--- config.mk ---
export PLATFORM = asap7
export DESIGN_NAME = risc_mc_ctrl
export DESIGN_NICKNAME = d
export VERILOG_FILES = /design/src/rtl/risc_mc_ctrl.sv
export SDC_FILE = /design/constraint.sdc
export NUM_CORES = 1
export LEC_CHECK = 0
export ABC_AREA = 1
export BUFFER_PORTS_ARGS = -buffer_cell BUFx2_ASAP7_75t_R
export CORE_ASPECT_RATIO = 1.4
export CORE_MARGIN = 3
export CORE_UTILIZATION = 45
export CORNER = BC
export DETAILED_ROUTE_END_ITERATION = 12
export PLACE_DENSITY = 0.68
export SLEW_MARGIN = 20
export SYNTH_ARGS = -nofsm -noshare
export SYNTH_HDL_FRONTEND = slang
export SYNTH_SLANG_ARGS = --single-unit
export TNS_END_PERCENT = 20
--- constraint.sdc ---
# times in ps, capacitances in fF
create_clock -name clk -period 260 [get_ports clk]
set_input_delay 65 -clock clk [delete_from_list [all_inputs] [get_ports clk]]
set_output_delay 65 -clock clk [all_outputs]
set_load 0.5 [all_outputs]
--- src/rtl/risc_mc_ctrl.sv ---
// -----------------------------------------------------------------------------
// risc_mc_ctrl -- multi-cycle control sequencer for the RISC datapath.
//
// Each instruction walks FETCH -> DECODE -> EXEC [-> MEM] [-> WB] and back to
// FETCH. The sequencer drives the PC/IR/register-file enables, the ALU
// operation, the address/write-back selects and the shared memory port
// handshake. Retired instructions are counted, and the core stops in HALT
// either on a HALT instruction or when a memory request times out.
//
// Ports
//   clk        in   system clock, rising edge
//   rst        in   synchronous, active-high reset
//   opcode     in   IR[15:12], valid from DECODE onward
//   zero       in   ALU zero flag, only looked at in EXEC
//   mem_ready  in   memory completes the current request this cycle
//   mem_req    out  memory request strobe
//   mem_we     out  memory write (ST data phase)
//   addr_sel   out  0 = PC drives the address, 1 = ALU result
//   ir_we      out  load IR
//   pc_we      out  load PC
//   pc_src     out  0 = PC+1, 1 = branch target, 2 = jump target
//   alu_op     out  0 ADD, 1 SUB, 2 AND, 3 OR
//   rf_we      out  register-file write
//   wb_sel     out  0 = ALU result, 1 = memory data
//   halted     out  core stopped
//   bus_err    out  sticky memory-timeout flag
//   illegal    out  one-cycle pulse on an undefined opcode
//   instr_cnt  out  retired-instruction count, wraps modulo 2^CNT_W
//
// All outputs are combinational from state, opcode, zero and mem_ready, and
// are forced to 0 while rst is high.
// -----------------------------------------------------------------------------
module risc_mc_ctrl #(
    parameter int CNT_W        = 16,
    parameter int MEM_WAIT_MAX = 8
) (
    input  logic             clk,
    input  logic             rst,
    input  logic [3:0]       opcode,
    input  logic             zero,
    input  logic             mem_ready,
    output logic             mem_req,
    output logic             mem_we,
    output logic             addr_sel,
    output logic             ir_we,
    output logic             pc_we,
    output logic [1:0]       pc_src,
    output logic [1:0]       alu_op,
    output logic             rf_we,
    output logic             wb_sel,
    output logic             halted,
    output logic             bus_err,
    output logic             illegal,
    output logic [CNT_W-1:0] instr_cnt
);

    // Opcode map; 8..14 are undefined.
    localparam logic [3:0] OP_ADD  = 4'd0;
    localparam logic [3:0] OP_SUB  = 4'd1;
    localparam logic [3:0] OP_AND  = 4'd2;
    localparam logic [3:0] OP_OR   = 4'd3;
    localparam logic [3:0] OP_LD   = 4'd4;
    localparam logic [3:0] OP_ST   = 4'd5;
    localparam logic [3:0] OP_BEQ  = 4'd6;
    localparam logic [3:0] OP_JMP  = 4'd7;
    localparam logic [3:0] OP_HALT = 4'd15;

    localparam logic [1:0] PC_INC    = 2'd0;
    localparam logic [1:0] PC_BRANCH = 2'd1;
    localparam logic [1:0] PC_JUMP   = 2'd2;

    localparam logic [1:0] ALU_ADD = 2'd0;
    localparam logic [1:0] ALU_SUB = 2'd1;

    // The wait counter must be able to hold MEM_WAIT_MAX itself.
    localparam int              WAIT_W    = $clog2(MEM_WAIT_MAX + 1);
    localparam logic [WAIT_W-1:0] WAIT_LIMIT = WAIT_W'(MEM_WAIT_MAX);

    typedef enum logic [2:0] {
        S_FETCH  = 3'd0,
        S_DECODE = 3'd1,
        S_EXEC   = 3'd2,
        S_MEM    = 3'd3,
        S_WB     = 3'd4,
        S_HALT   = 3'd5
    } state_t;

    state_t            state;
    state_t            state_next;
    logic [WAIT_W-1:0] wait_cnt;
    logic [CNT_W-1:0]  cnt_q;
    logic              bus_err_q;
    logic              retire;     // last cycle of an instruction
    logic              timeout;    // memory request abandoned this cycle

    // -------------------------------------------------------------------------
    // State register, retire counter, wait counter, sticky bus error.
    // -------------------------------------------------------------------------
    // NOTE: every register here uses <= so all of them update from the same
    // pre-edge values; a blocking = would let later statements see new state.
    always_ff @(posedge clk) begin
        if (rst) begin
            state     <= S_FETCH;
            wait_cnt  <= '0;
            cnt_q     <= '0;
            bus_err_q <= 1'b0;
        end else begin
            state <= state_next;

            if (retire) begin
                cnt_q <= cnt_q + CNT_W'(1);
            end

            if (timeout) begin
                bus_err_q <= 1'b1;
            end

            // wait_cnt holds the number of mem_ready=0 cycles already spent in
            // the current FETCH/MEM visit. Any state change clears it, which
            // covers every entry into FETCH or MEM. Saturating keeps it from
            // wrapping while parked in HALT.
            if (state_next != state) begin
                wait_cnt <= '0;
            end else if (!mem_ready && wait_cnt != WAIT_LIMIT) begin
                wait_cnt <= wait_cnt + WAIT_W'(1);
            end
        end
    end

    // -------------------------------------------------------------------------
    // Next state and outputs.
    // -------------------------------------------------------------------------
    // NOTE: every signal written below gets a default first, so no path through
    // the case statements can leave one unassigned and infer a latch.
    always_comb begin
        state_next = state;
        retire     = 1'b0;
        timeout    = 1'b0;
        mem_req    = 1'b0;
        mem_we     = 1'b0;
        addr_sel   = 1'b0;
        ir_we      = 1'b0;
        pc_we      = 1'b0;
        pc_src     = PC_INC;
        alu_op     = ALU_ADD;
        rf_we      = 1'b0;
        wb_sel     = 1'b0;
        illegal    = 1'b0;
        halted     = (state == S_HALT);
        bus_err    = bus_err_q;
        instr_cnt  = cnt_q;

        case (state)
            S_FETCH: begin
                mem_req = 1'b1;
                if (mem_ready) begin
                    // mem_ready in the cycle the wait count equals the limit
                    // still wins, because it is tested before the timeout.
                    ir_we      = 1'b1;
                    pc_we      = 1'b1;
                    state_next = S_DECODE;
                end else if (wait_cnt == WAIT_LIMIT) begin
                    timeout    = 1'b1;
                    state_next = S_HALT;
                end
            end

            S_DECODE: begin
                state_next = S_EXEC;
            end

            S_EXEC: begin
                case (opcode)
                    OP_ADD, OP_SUB, OP_AND, OP_OR: begin
                        alu_op     = opcode[1:0];
                        state_next = S_WB;
                    end
                    OP_LD, OP_ST: begin
                        alu_op     = ALU_ADD;      // base + offset
                        state_next = S_MEM;
                    end
                    OP_BEQ: begin
                        alu_op     = ALU_SUB;
                        if (zero) begin
                            pc_we  = 1'b1;
                            pc_src = PC_BRANCH;
                        end
                        retire     = 1'b1;
                        state_next = S_FETCH;
                    end
                    OP_JMP: begin
                        pc_we      = 1'b1;
                        pc_src     = PC_JUMP;
                        retire     = 1'b1;
                        state_next = S_FETCH;
                    end
                    OP_HALT: begin
                        retire     = 1'b1;
                        state_next = S_HALT;
                    end
                    default: begin
                        // Undefined opcode: flag it, skip it, do not count it.
                        illegal    = 1'b1;
                        state_next = S_FETCH;
                    end
                endcase
            end

            S_MEM: begin
                mem_req  = 1'b1;
                addr_sel = 1'b1;
                mem_we   = (opcode == OP_ST);
                if (mem_ready) begin
                    if (opcode == OP_ST) begin
                        retire     = 1'b1;
                        state_next = S_FETCH;
                    end else begin
                        state_next = S_WB;
                    end
                end else if (wait_cnt == WAIT_LIMIT) begin
                    timeout    = 1'b1;
                    state_next = S_HALT;
                end
            end

            S_WB: begin
                rf_we      = 1'b1;
                wb_sel     = (opcode == OP_LD);
                retire     = 1'b1;
                state_next = S_FETCH;
            end

            S_HALT: begin
                state_next = S_HALT;   // only rst leaves HALT
            end

            default: begin
                state_next = S_FETCH;
            end
        endcase

        // Reset dominates every output, so an instruction caught mid-flight
        // never produces a late pc_we, rf_we or memory write.
        if (rst) begin
            mem_req   = 1'b0;
            mem_we    = 1'b0;
            addr_sel  = 1'b0;
            ir_we     = 1'b0;
            pc_we     = 1'b0;
            pc_src    = PC_INC;
            alu_op    = ALU_ADD;
            rf_we     = 1'b0;
            wb_sel    = 1'b0;
            illegal   = 1'b0;
            halted    = 1'b0;
            bus_err   = 1'b0;
            instr_cnt = '0;
        end
    end

endmodule

==> flow_summary.json, run 1 <==
{
  "post-place-cells": 335,
  "p_int_uw": 192,
  "yosysSeqAreaShare": 0.262,
  "fp-row-count": 32,
  "cts_sinks": 24,
  "h-tree-depth": 1,
  "setup_viol": 0,
  "hold_viol": 0,
  "wl_m3_um": 305,
  "p_switching_uw": 95.1,
  "final.min_clock_period_ps": 252,
  "ys_types": 27,
  "postSynthCellCount": 235,
  "grt.total_usage": 0.0361,
  "holdWs_ps": 39.1,
  "vias": 1902,
  "clock_latency_ps": 38,
  "drive_above_1_share": 0.336,
  "areaGrowthSynthToFinish_pct": 21.3,
  "fp.dieW_um": 12.5,
  "multi_input_area_um2": 17.8,
  "holdPathStages": 1,
  "grt_max_degree": 24,
  "ir_drop_v": 0.00290,
  "dp_slack_ps": 18.1,
  "timing.critical_path.slowest_stage_cell": "DFFHQNx2",
  "power.share.combinational": 0.259,
  "grt_pass1_wl_um": 877,
  "synth_ff_type": "DFFHQNx1",
  "cts.clk_slew.worst_paths_ps": 35,
  "critPathKind": "flop to output pin",
  "worst_slack_ps": 7.62,
  "fmax_mhz": 3960,
  "skew_ps": 4.16,
  "cts_tree": "built",
  "drtIter0Drc": 7,
  "core_region_area_um2": 56.0,
  "wl_m4_um": 45,
  "worstRegToRegCells": 10,
  "syn_area_um2": 26.7,
  "cp_cell_sequence": "AND2x4, NAND2x1, INVx1, AND3x1, OR3x1, BUFx2",
  "worst-path-buf-inv": 2,
  "slowest_delay_ps": 56,
  "initial_core_util": 0.478,
  "grt_pass1_vias": 1925,
  "fp.dieArea_um2": 189,
  "period_share": 0.971,
  "maxSlewViolCount": 0,
  "crit_arrival_ps": 187,
  "firstDrtPassIters": 3,
  "n_fill_cell": 316,
  "switching_share": 0.331,
  "fin_area_um2": 32.4,
  "drc": 0,
  "m2_length_um": 180,
  "rr_startpoint": "state[0]$_SDFF_PP0_",
  "yosys_warnings": 1,
  "status": "finished clean",
  "cts_hold_buf": 0,
  "worst_pin_slew_ps": 46.5,
  "regArea_um2": 7.04,
  "gp_congestion": 0.520,
  "fin_cells": 347,
  "ant_nets": 0,
  "tns_ps": 0,
  "cts-buffers-inserted": 3,
  "rsz0062_at_grt": "no",
  "startpoint_type": "flop",
  "grt-ovfl-total": 0,
  "dpl.hpwl_um": 480,
  "syn_nets": 243,
  "critical_path.max_fanout": 4,
  "path_delay_family": "simple AND/OR/NAND/NOR gates",
  "crit_path_end_kind": "output pin",
  "cts_buffer_depth": 2,
  "power_frac_clock": 0.230,
  "cts_root_buf": "BUFx2",
  "ys_ff_latch": 24,
  "holdPathEnd": "bus_err_q$_SDFFE_PP0P_",
  "p_leak_uw": 0.0200,
  "nNetsFinal": 292,
  "routed_wl_um": 558,
  "power_density_nw_per_um2": 8860,
  "hold_path_startpoint": "bus_err_q$_SDFFE_PP0P_",
  "rrSetupSlack_ps": 47,
  "drv_cap": 0,
  "relSlewSlack": 0.855,
  "power_frac_seq": 0.511,
  "viasPerCell": 5.48,
  "pin_count": 38,
  "postPlaceCellArea_um2": 31.3,
  "hold_path.class": "flop to flop",
  "regToRegEndpoint": "cnt_q[4]$_SDFFE_PP0P_",
  "portBuffers": 37,
  "antenna_cells": 0,
  "cp.required_ps": 195,
  "die_height_um": 15.1,
  "wl_per_cell_um": 1.61,
  "async_flop_share": 0,
  "avgSynthCellArea_um2": 0.114
}
==> sequential cells by signal, indices dropped and copies added, names as in the netlist <==
register and count:
bus_err_q 1, cnt_q 16, state 3, wait_cnt 4
==> repair_timing <==
item | 4_1_cts | 5_1_grt
resized for setup | 3 | 2
setup endpoints to repair | 6 | 1
setup buffers | 6 | 2
pin swaps | 3 | 2
==> logic make-up (layout without fill, tap and decap cells) <==
logic type / Yosys count / in the layout / synth area share
AOI/OAI and AO/OA: 34 / 34 / 0.146
and+or+nand+nor: 133 / 133 / 0.490
DFF: 24 / 24 / 0.262
xor gates and xnor gates: 4 / 4 / 0.0240
buffers and inverters: 40 / 88 / 0.0785
==> worst register-to-register path, stage delays in order, from the launching register on <==
cell	delay (ps)
DFFHQNx2	51
BUFx3	19
INVx2	15
NAND2x2	14
NOR2x2	13
NAND2x2	11
NAND2x2	19
BUFx3	23
NAND2x1	13
NAND2x1	9
AND3x1	19
==> synth_stat cells (all sizes together) (2+ instances only) <==
cell    instances  area, um^2
XOR2            3       0.481
BUF             6       0.525
AND2           14        1.22
NAND3           5       0.802
OAI21           8       0.933
DFFHQN         24        7.00
NOR3            8        1.28
AO21            5       0.437
OA21            5       0.510
AOI21          13        1.52
AND3           18        1.57
NOR2           52        4.78
OR3             2       0.175
INV            34        1.57
NAND2          33        3.18
==> power groups by stage <==
stage	sequential [uW]	combinational, uW	clock (uW)
after floorplan	152	55.0	0
after global placement	153	66.0	0
after detailed placement	153	65.9	0
after CTS	148	70.2	67.2
final	147	74.4	66.2
after global routing	147	78.1	69.5
==> cell type report <==
cell class / count / area share
timing repair buffer: 50 / 0.120
tap: 64 / 0.0576
inverter: 34 / 0.0486
clock buffer: 3 / 0.00674
sequential: 24 / 0.217
multi-input combinational: 171 / 0.548
clock inverter: 1 / 0.00225
==> layer usage <==
layer | track usage | up-vias
M4 | 0.0144 | 30
M5 | 0.0127 | 2
M2 | 0.0619 | 975
M3 | 0.0835 | 64
M1 | - | 831
M6 | 0 | 0
M7 | 0 | -
==> cell usage in the layout, fill, tap and decap left out <==
cell,netlist,routed
INVx1,31,31
AND2x4,0,1
INVx3,1,2
AND3x1,18,18
INVx2,1,1
NOR2x2,4,4
BUFx3,1,12
OA21x2,5,5
AOI21x1,13,13
NOR3x1,8,8
DFFHQNx2,0,3
OR3x1,2,2
OAI21x1,8,8
BUFx6f,1,1
NAND3x1,5,5
OA211x2,1,1
XNOR2x2,1,1
AOI211x1,1,1
DFFHQNx1,24,21
NAND2x2,5,6
AOI221x1,1,1
NAND2x1,28,27
OR2x2,1,1
XOR2x2,3,3
INVx4,1,1
NOR2x1,48,48
AND2x2,14,13
BUFx2,4,40
AO21x1,5,5
==> metrics by stage <==
stage | util | total power, uW
after floorplan | - | 207
after global placement | 0.559 | 219
after detailed placement | 0.559 | 219
after CTS | 0.574 | 285
after global routing | 0.579 | 295
final | 0.579 | 287
==> worst max path at each step <==
stage	startpoint	to	slack, ps	cells past startpoint
after detailed placement	opcode[3]	pc_we	18	7
after CTS	state[0]$_SDFF_PP0_	pc_we	1	6
final	state[1]$_SDFF_PP0_	pc_we	8	6
after floorplan	state[2]$_SDFF_PP0_	pc_we	37	6
after global routing	state[2]$_SDFF_PP0_	mem_req	0.2	7
after global placement	opcode[3]	pc_we	20	7
(Power assumes the default switching activity.)
==> run 2: changes to the inputs <==
--- a/config.mk
+++ b/config.mk
@@ -13,6 +13,7 @@
 export CORNER = BC
 export DETAILED_ROUTE_END_ITERATION = 12
 export PLACE_DENSITY = 0.68
+export RECOVER_POWER = 100
 export SLEW_MARGIN = 20
 export SYNTH_ARGS = -nofsm -noshare
 export SYNTH_HDL_FRONTEND = slang
==> run 2 against run 1 <==
Against the previous run: global-route usage did not move; critical path depth fell by 1; largest cell class unchanged; clock skew fell by 0.068 ps; flip-flop and latch count did not move.
==> flow_summary.json, run 2 (synthesized netlist as in run 1, its figures left out) <==
{
  "nNetsFinal": 292,
  "die_height_um": 15.1,
  "drc": 0,
  "maxSlewViolCount": 0,
  "p_leak_uw": 0.0196,
  "wl_per_cell_um": 1.61,
  "fp.dieW_um": 12.5,
  "final_cell_mix": "NOR2x1, BUFx2, INVx1",
  "power_density_nw_per_um2": 8930,
  "largest_reg_flops": 16,
  "viasPerCell": 5.53,
  "period_share": 0.974,
  "final.min_clock_period_ps": 253,
  "cts_root_buf": "BUFx2",
  "n_fill_cell": 321,
  "crit_path_end_kind": "output pin",
  "p_total_uw": 286,
  "hold_path.class": "flop to flop",
  "relSlewSlack": 0.706,
  "skew_ps": 4.09,
  "dpl.hpwl_um": 480,
  "cp.required_ps": 195,
  "grt_max_degree": 24,
  "cts_buffer_depth": 2,
  "fin_area_um2": 32.1,
  "grt_pass1_vias": 1925,
  "ir_drop_v": 0.00267,
  "ant_nets": 0,
  "areaGrowthSynthToFinish_pct": 20.0,
  "setup_viol": 0,
  "vias": 1918,
  "critical_path.max_fanout": 23,
  "rrSetupSlack_ps": 31,
  "cts_sinks": 24,
  "worst_pin_slew_ps": 94.0,
  "portBuffers": 37,
  "crit_arrival_ps": 188,
  "h-tree-depth": 1,
  "pin_count": 38,
  "cts.clk_slew.worst_paths_ps": 32,
  "drtIter0Drc": 10,
  "regMostFlops": "cnt_q",
  "initial_core_util": 0.478,
  "routed_wl_um": 560,
  "gp_congestion": 0.520,
  "hold_viol": 0,
  "top_regs": "cnt_q x16, wait_cnt x4, state x3",
  "critPathKind": "primary input to output pin",
  "postPlaceCellArea_um2": 31.3,
  "rsz0062_at_grt": "no",
  "tns_ps": 0,
  "drive_above_1_share": 0.322,
  "worst_slack_ps": 6.87,
  "drv_cap": 0,
  "fp-row-count": 32,
  "fp.dieArea_um2": 189,
  "cts-buffers-inserted": 3,
  "dp_slack_ps": 18.1,
  "firstDrtPassIters": 3,
  "cts_tree": "built",
  "antenna_cells": 0,
  "core_region_area_um2": 56.0,
  "fmax_mhz": 3950,
  "grt_pass1_wl_um": 877,
  "grt.total_usage": 0.0361,
  "startpoint_type": "primary input",
  "status": "finished clean",
  "clock_latency_ps": 38,
  "grt-ovfl-total": 0,
  "layout_commonest_cell": "NOR2x1"
}
run 2: worst paths after layout:
kind                                  to  cells after the start              startpoint
setup / recovery                  mem_we                      5                     rst
hold / removal    bus_err_q$_SDFFE_PP0P_                      1  bus_err_q$_SDFFE_PP0P_
setup reg to reg   cnt_q[2]$_SDFFE_PP0P_                     10     state[1]$_SDFF_PP0_
hold reg to reg   bus_err_q$_SDFFE_PP0P_                      1  bus_err_q$_SDFFE_PP0P_
run 2: timing repair:
action | 4_1_cts | 5_1_grt
resized for setup | 3 | 2
hold buffers | 0 | 0
setup endpoints to repair | 6 | 1
pin swaps | 3 | 2
setup buffers | 6 | 2
run 2: layout make-up:
type	count	area, um^2	area share
Clock inverter	1	0.0729	0.00227
Tap cell	64	1.87	0.0582
Sequential cell	24	7.04	0.220
Inverter	34	1.57	0.0491
Clock buffer	3	0.219	0.00682
Multi-Input combinational cell	171	17.5	0.546
Timing Repair Buffer	50	3.78	0.118
run 2: worst max-delay path, cell delays in order:
cell	delay, ps
BUFx2	13
BUFx2	49
NOR2x1	23
AND2x2	21
BUFx2	13
run 2: metal layers:
layer | wire length, um | GRT usage
M2 | 184 | 0.0619
M3 | 303 | 0.0835
M4 | 44 | 0.0144
M5 | 27 | 0.0127
M6 | 0 | 0
M7 | 0 | 0
run 2: power breakdown:
part,internal (uW),switching [uW]
sequential,143,3.58
combinational,29.9,43.2
clock,18.3,48.2
run 2: metrics by stage:
step,hold WS [ps],util,std cells
after global placement,37.6,0.559,335
final,39.1,0.573,347
after detailed placement,37.8,0.559,335
after global routing,41.3,0.573,347
after floorplan,36.8,-,235
after CTS,39.5,0.574,345
==> run 3: changes to the inputs <==
--- a/config.mk
+++ b/config.mk
@@ -12,7 +12,7 @@
 export CORE_UTILIZATION = 45
 export CORNER = BC
 export DETAILED_ROUTE_END_ITERATION = 12
-export PLACE_DENSITY = 0.68
+export PLACE_DENSITY = 0.71
 export RECOVER_POWER = 100
 export SLEW_MARGIN = 20
 export SYNTH_ARGS = -nofsm -noshare
==> run 3 against run 2 <==
Against the previous run: global-route usage decreased by 0.069 points; critical endpoint unchanged; register-to-register slack lost 4 ps; design area down 0.50%; die area stayed put; hold slack improved by 1.6 ps; largest cell class unchanged; sequential power is essentially flat; via count rose by 0.68%.
==> flow_summary.json, run 3 (synthesized netlist as in run 1, its figures left out) <==
{
  "n_fill_cell": 348,
  "cts_tree": "built",
  "rsz0062_at_grt": "no",
  "p_leak_uw": 0.0194,
  "regToRegEndpoint": "cnt_q[2]$_SDFFE_PP0P_",
  "largest_reg_flops": 16,
  "dpl.hpwl_um": 468,
  "wl_per_cell_um": 1.57,
  "viasPerCell": 5.58,
  "grt-ovfl-total": 0,
  "grt.total_usage": 0.0354,
  "ant_nets": 0,
  "layout_commonest_cell": "NOR2x1",
  "routed_wl_um": 544,
  "cts_hold_buf": 0,
  "skew_ps": 4.11,
  "multi_input_area_um2": 17.5,
  "startpoint_type": "primary input",
  "holdPathEnd": "bus_err_q$_SDFFE_PP0P_",
  "fp.dieArea_um2": 189,
  "regArea_um2": 7.03,
  "grt_pass1_vias": 1901,
  "cts_root_buf": "BUFx2",
  "final_cell_mix": "NOR2x1, BUFx2, INVx1",
  "setup_viol": 0,
  "portBuffers": 37,
  "die_height_um": 15.1,
  "cts_sinks": 24,
  "tns_ps": 0,
  "cts-buffers-inserted": 3,
  "crit_path_end_kind": "output pin",
  "worstRegToRegCells": 11,
  "clock_latency_ps": 39,
  "gp_congestion": 0.510,
  "fmax_mhz": 3880,
  "top_regs": "cnt_q x16, wait_cnt x4, state x3",
  "power_density_nw_per_um2": 8890,
  "drtIter0Drc": 16,
  "hold_path_startpoint": "bus_err_q$_SDFFE_PP0P_",
  "cts.clk_slew.worst_paths_ps": 33,
  "critPathKind": "primary input to output pin",
  "fp-row-count": 32,
  "final.min_clock_period_ps": 258,
  "maxSlewViolCount": 0,
  "vias": 1931,
  "drc": 0,
  "pin_count": 38,
  "cp.required_ps": 195,
  "holdPathStages": 1,
  "regMostFlops": "cnt_q",
  "firstDrtPassIters": 2,
  "nNetsFinal": 291,
  "h-tree-depth": 1,
  "worst_pin_slew_ps": 93.3,
  "finish.utilization": 0.570,
  "drv_cap": 0,
  "antenna_cells": 0,
  "relSlewSlack": 0.708,
  "grt_pass1_wl_um": 866,
  "initial_core_util": 0.478,
  "fp.dieW_um": 12.5,
  "areaGrowthSynthToFinish_pct": 19.4,
  "crit_arrival_ps": 193,
  "rr_startpoint": "state[2]$_SDFF_PP0_",
  "cts_buffer_depth": 2,
  "ir_drop_v": 0.00224,
  "hold_viol": 0,
  "critical_path.max_fanout": 22,
  "hold_path.class": "flop to flop",
  "drive_above_1_share": 0.312,
  "core_region_area_um2": 56.0,
  "grt_max_degree": 23,
  "rrSetupSlack_ps": 27,
  "status": "finished clean",
  "period_share": 0.991
}
[run 3: stage by stage]
| stage | worst slack, ps | cell area [um^2] | instances | power (uW) | hold slack (ps) |
|---|---|---|---|---|---|
| final | 2.40 | 31.9 | 346 | 284 | 40.7 |
| after global routing | 0.0675 | 31.9 | 346 | 293 | 42.1 |
| after CTS | 0.998 | 32.1 | 344 | 285 | 41.3 |
| after detailed placement | 18.8 | 31.4 | 336 | 220 | 39.5 |
| after global placement | 19.4 | 31.4 | 336 | 219 | 39.4 |
| after floorplan | 37.2 | 26.7 | 235 | 207 | 36.8 |
[run 3: worst max-delay path by stage]
stage	slack, ps	endpoint	start	cells past startpoint
after global placement	19	pc_we	opcode[3]	7
after global routing	0.07	pc_we	state[2]$_SDFF_PP0_	7
after floorplan	37	pc_we	state[2]$_SDFF_PP0_	6
final	2	mem_we	rst	5
after CTS	1	pc_we	state[0]$_SDFF_PP0_	6
after detailed placement	19	pc_we	opcode[3]	7
[run 3: repair_timing]
action / 4_1_cts / 5_1_grt
gates resized for setup: 1 / 2
endpoints found under the setup margin: 2 / 2
pin swaps: 3 / 2
setup buffers: 4 / 2
[run 3: final cells by class]
cell class | count | share of cell area
tap | 64 | 0.0585
sequential | 24 | 0.220
multi-input combinational | 171 | 0.547
clock inverter | 1 | 0.00228
clock buffer | 3 | 0.00685
timing repair buffer | 49 | 0.116
inverter | 34 | 0.0493
[run 3: worst max-delay path, stage by stage]
cell and delay [ps]:
BUFx2 15, BUFx2 47, NOR2x1 22, AND2x2 21
BUFx2 13
[run 3: layer usage]
metal	track usage	wire [um]	up-vias
M5	0.0152	35	0
M4	0.0127	36	31
M1	-	-	829
M7	0	0	-
M2	0.0623	179	1000
M3	0.0796	293	71
M6	0	0	0
[run 3: where the power goes]
part           internal, uW  switching (uW)
registers               143            4.27
logic                  28.6            41.3
clock network          18.2            48.0
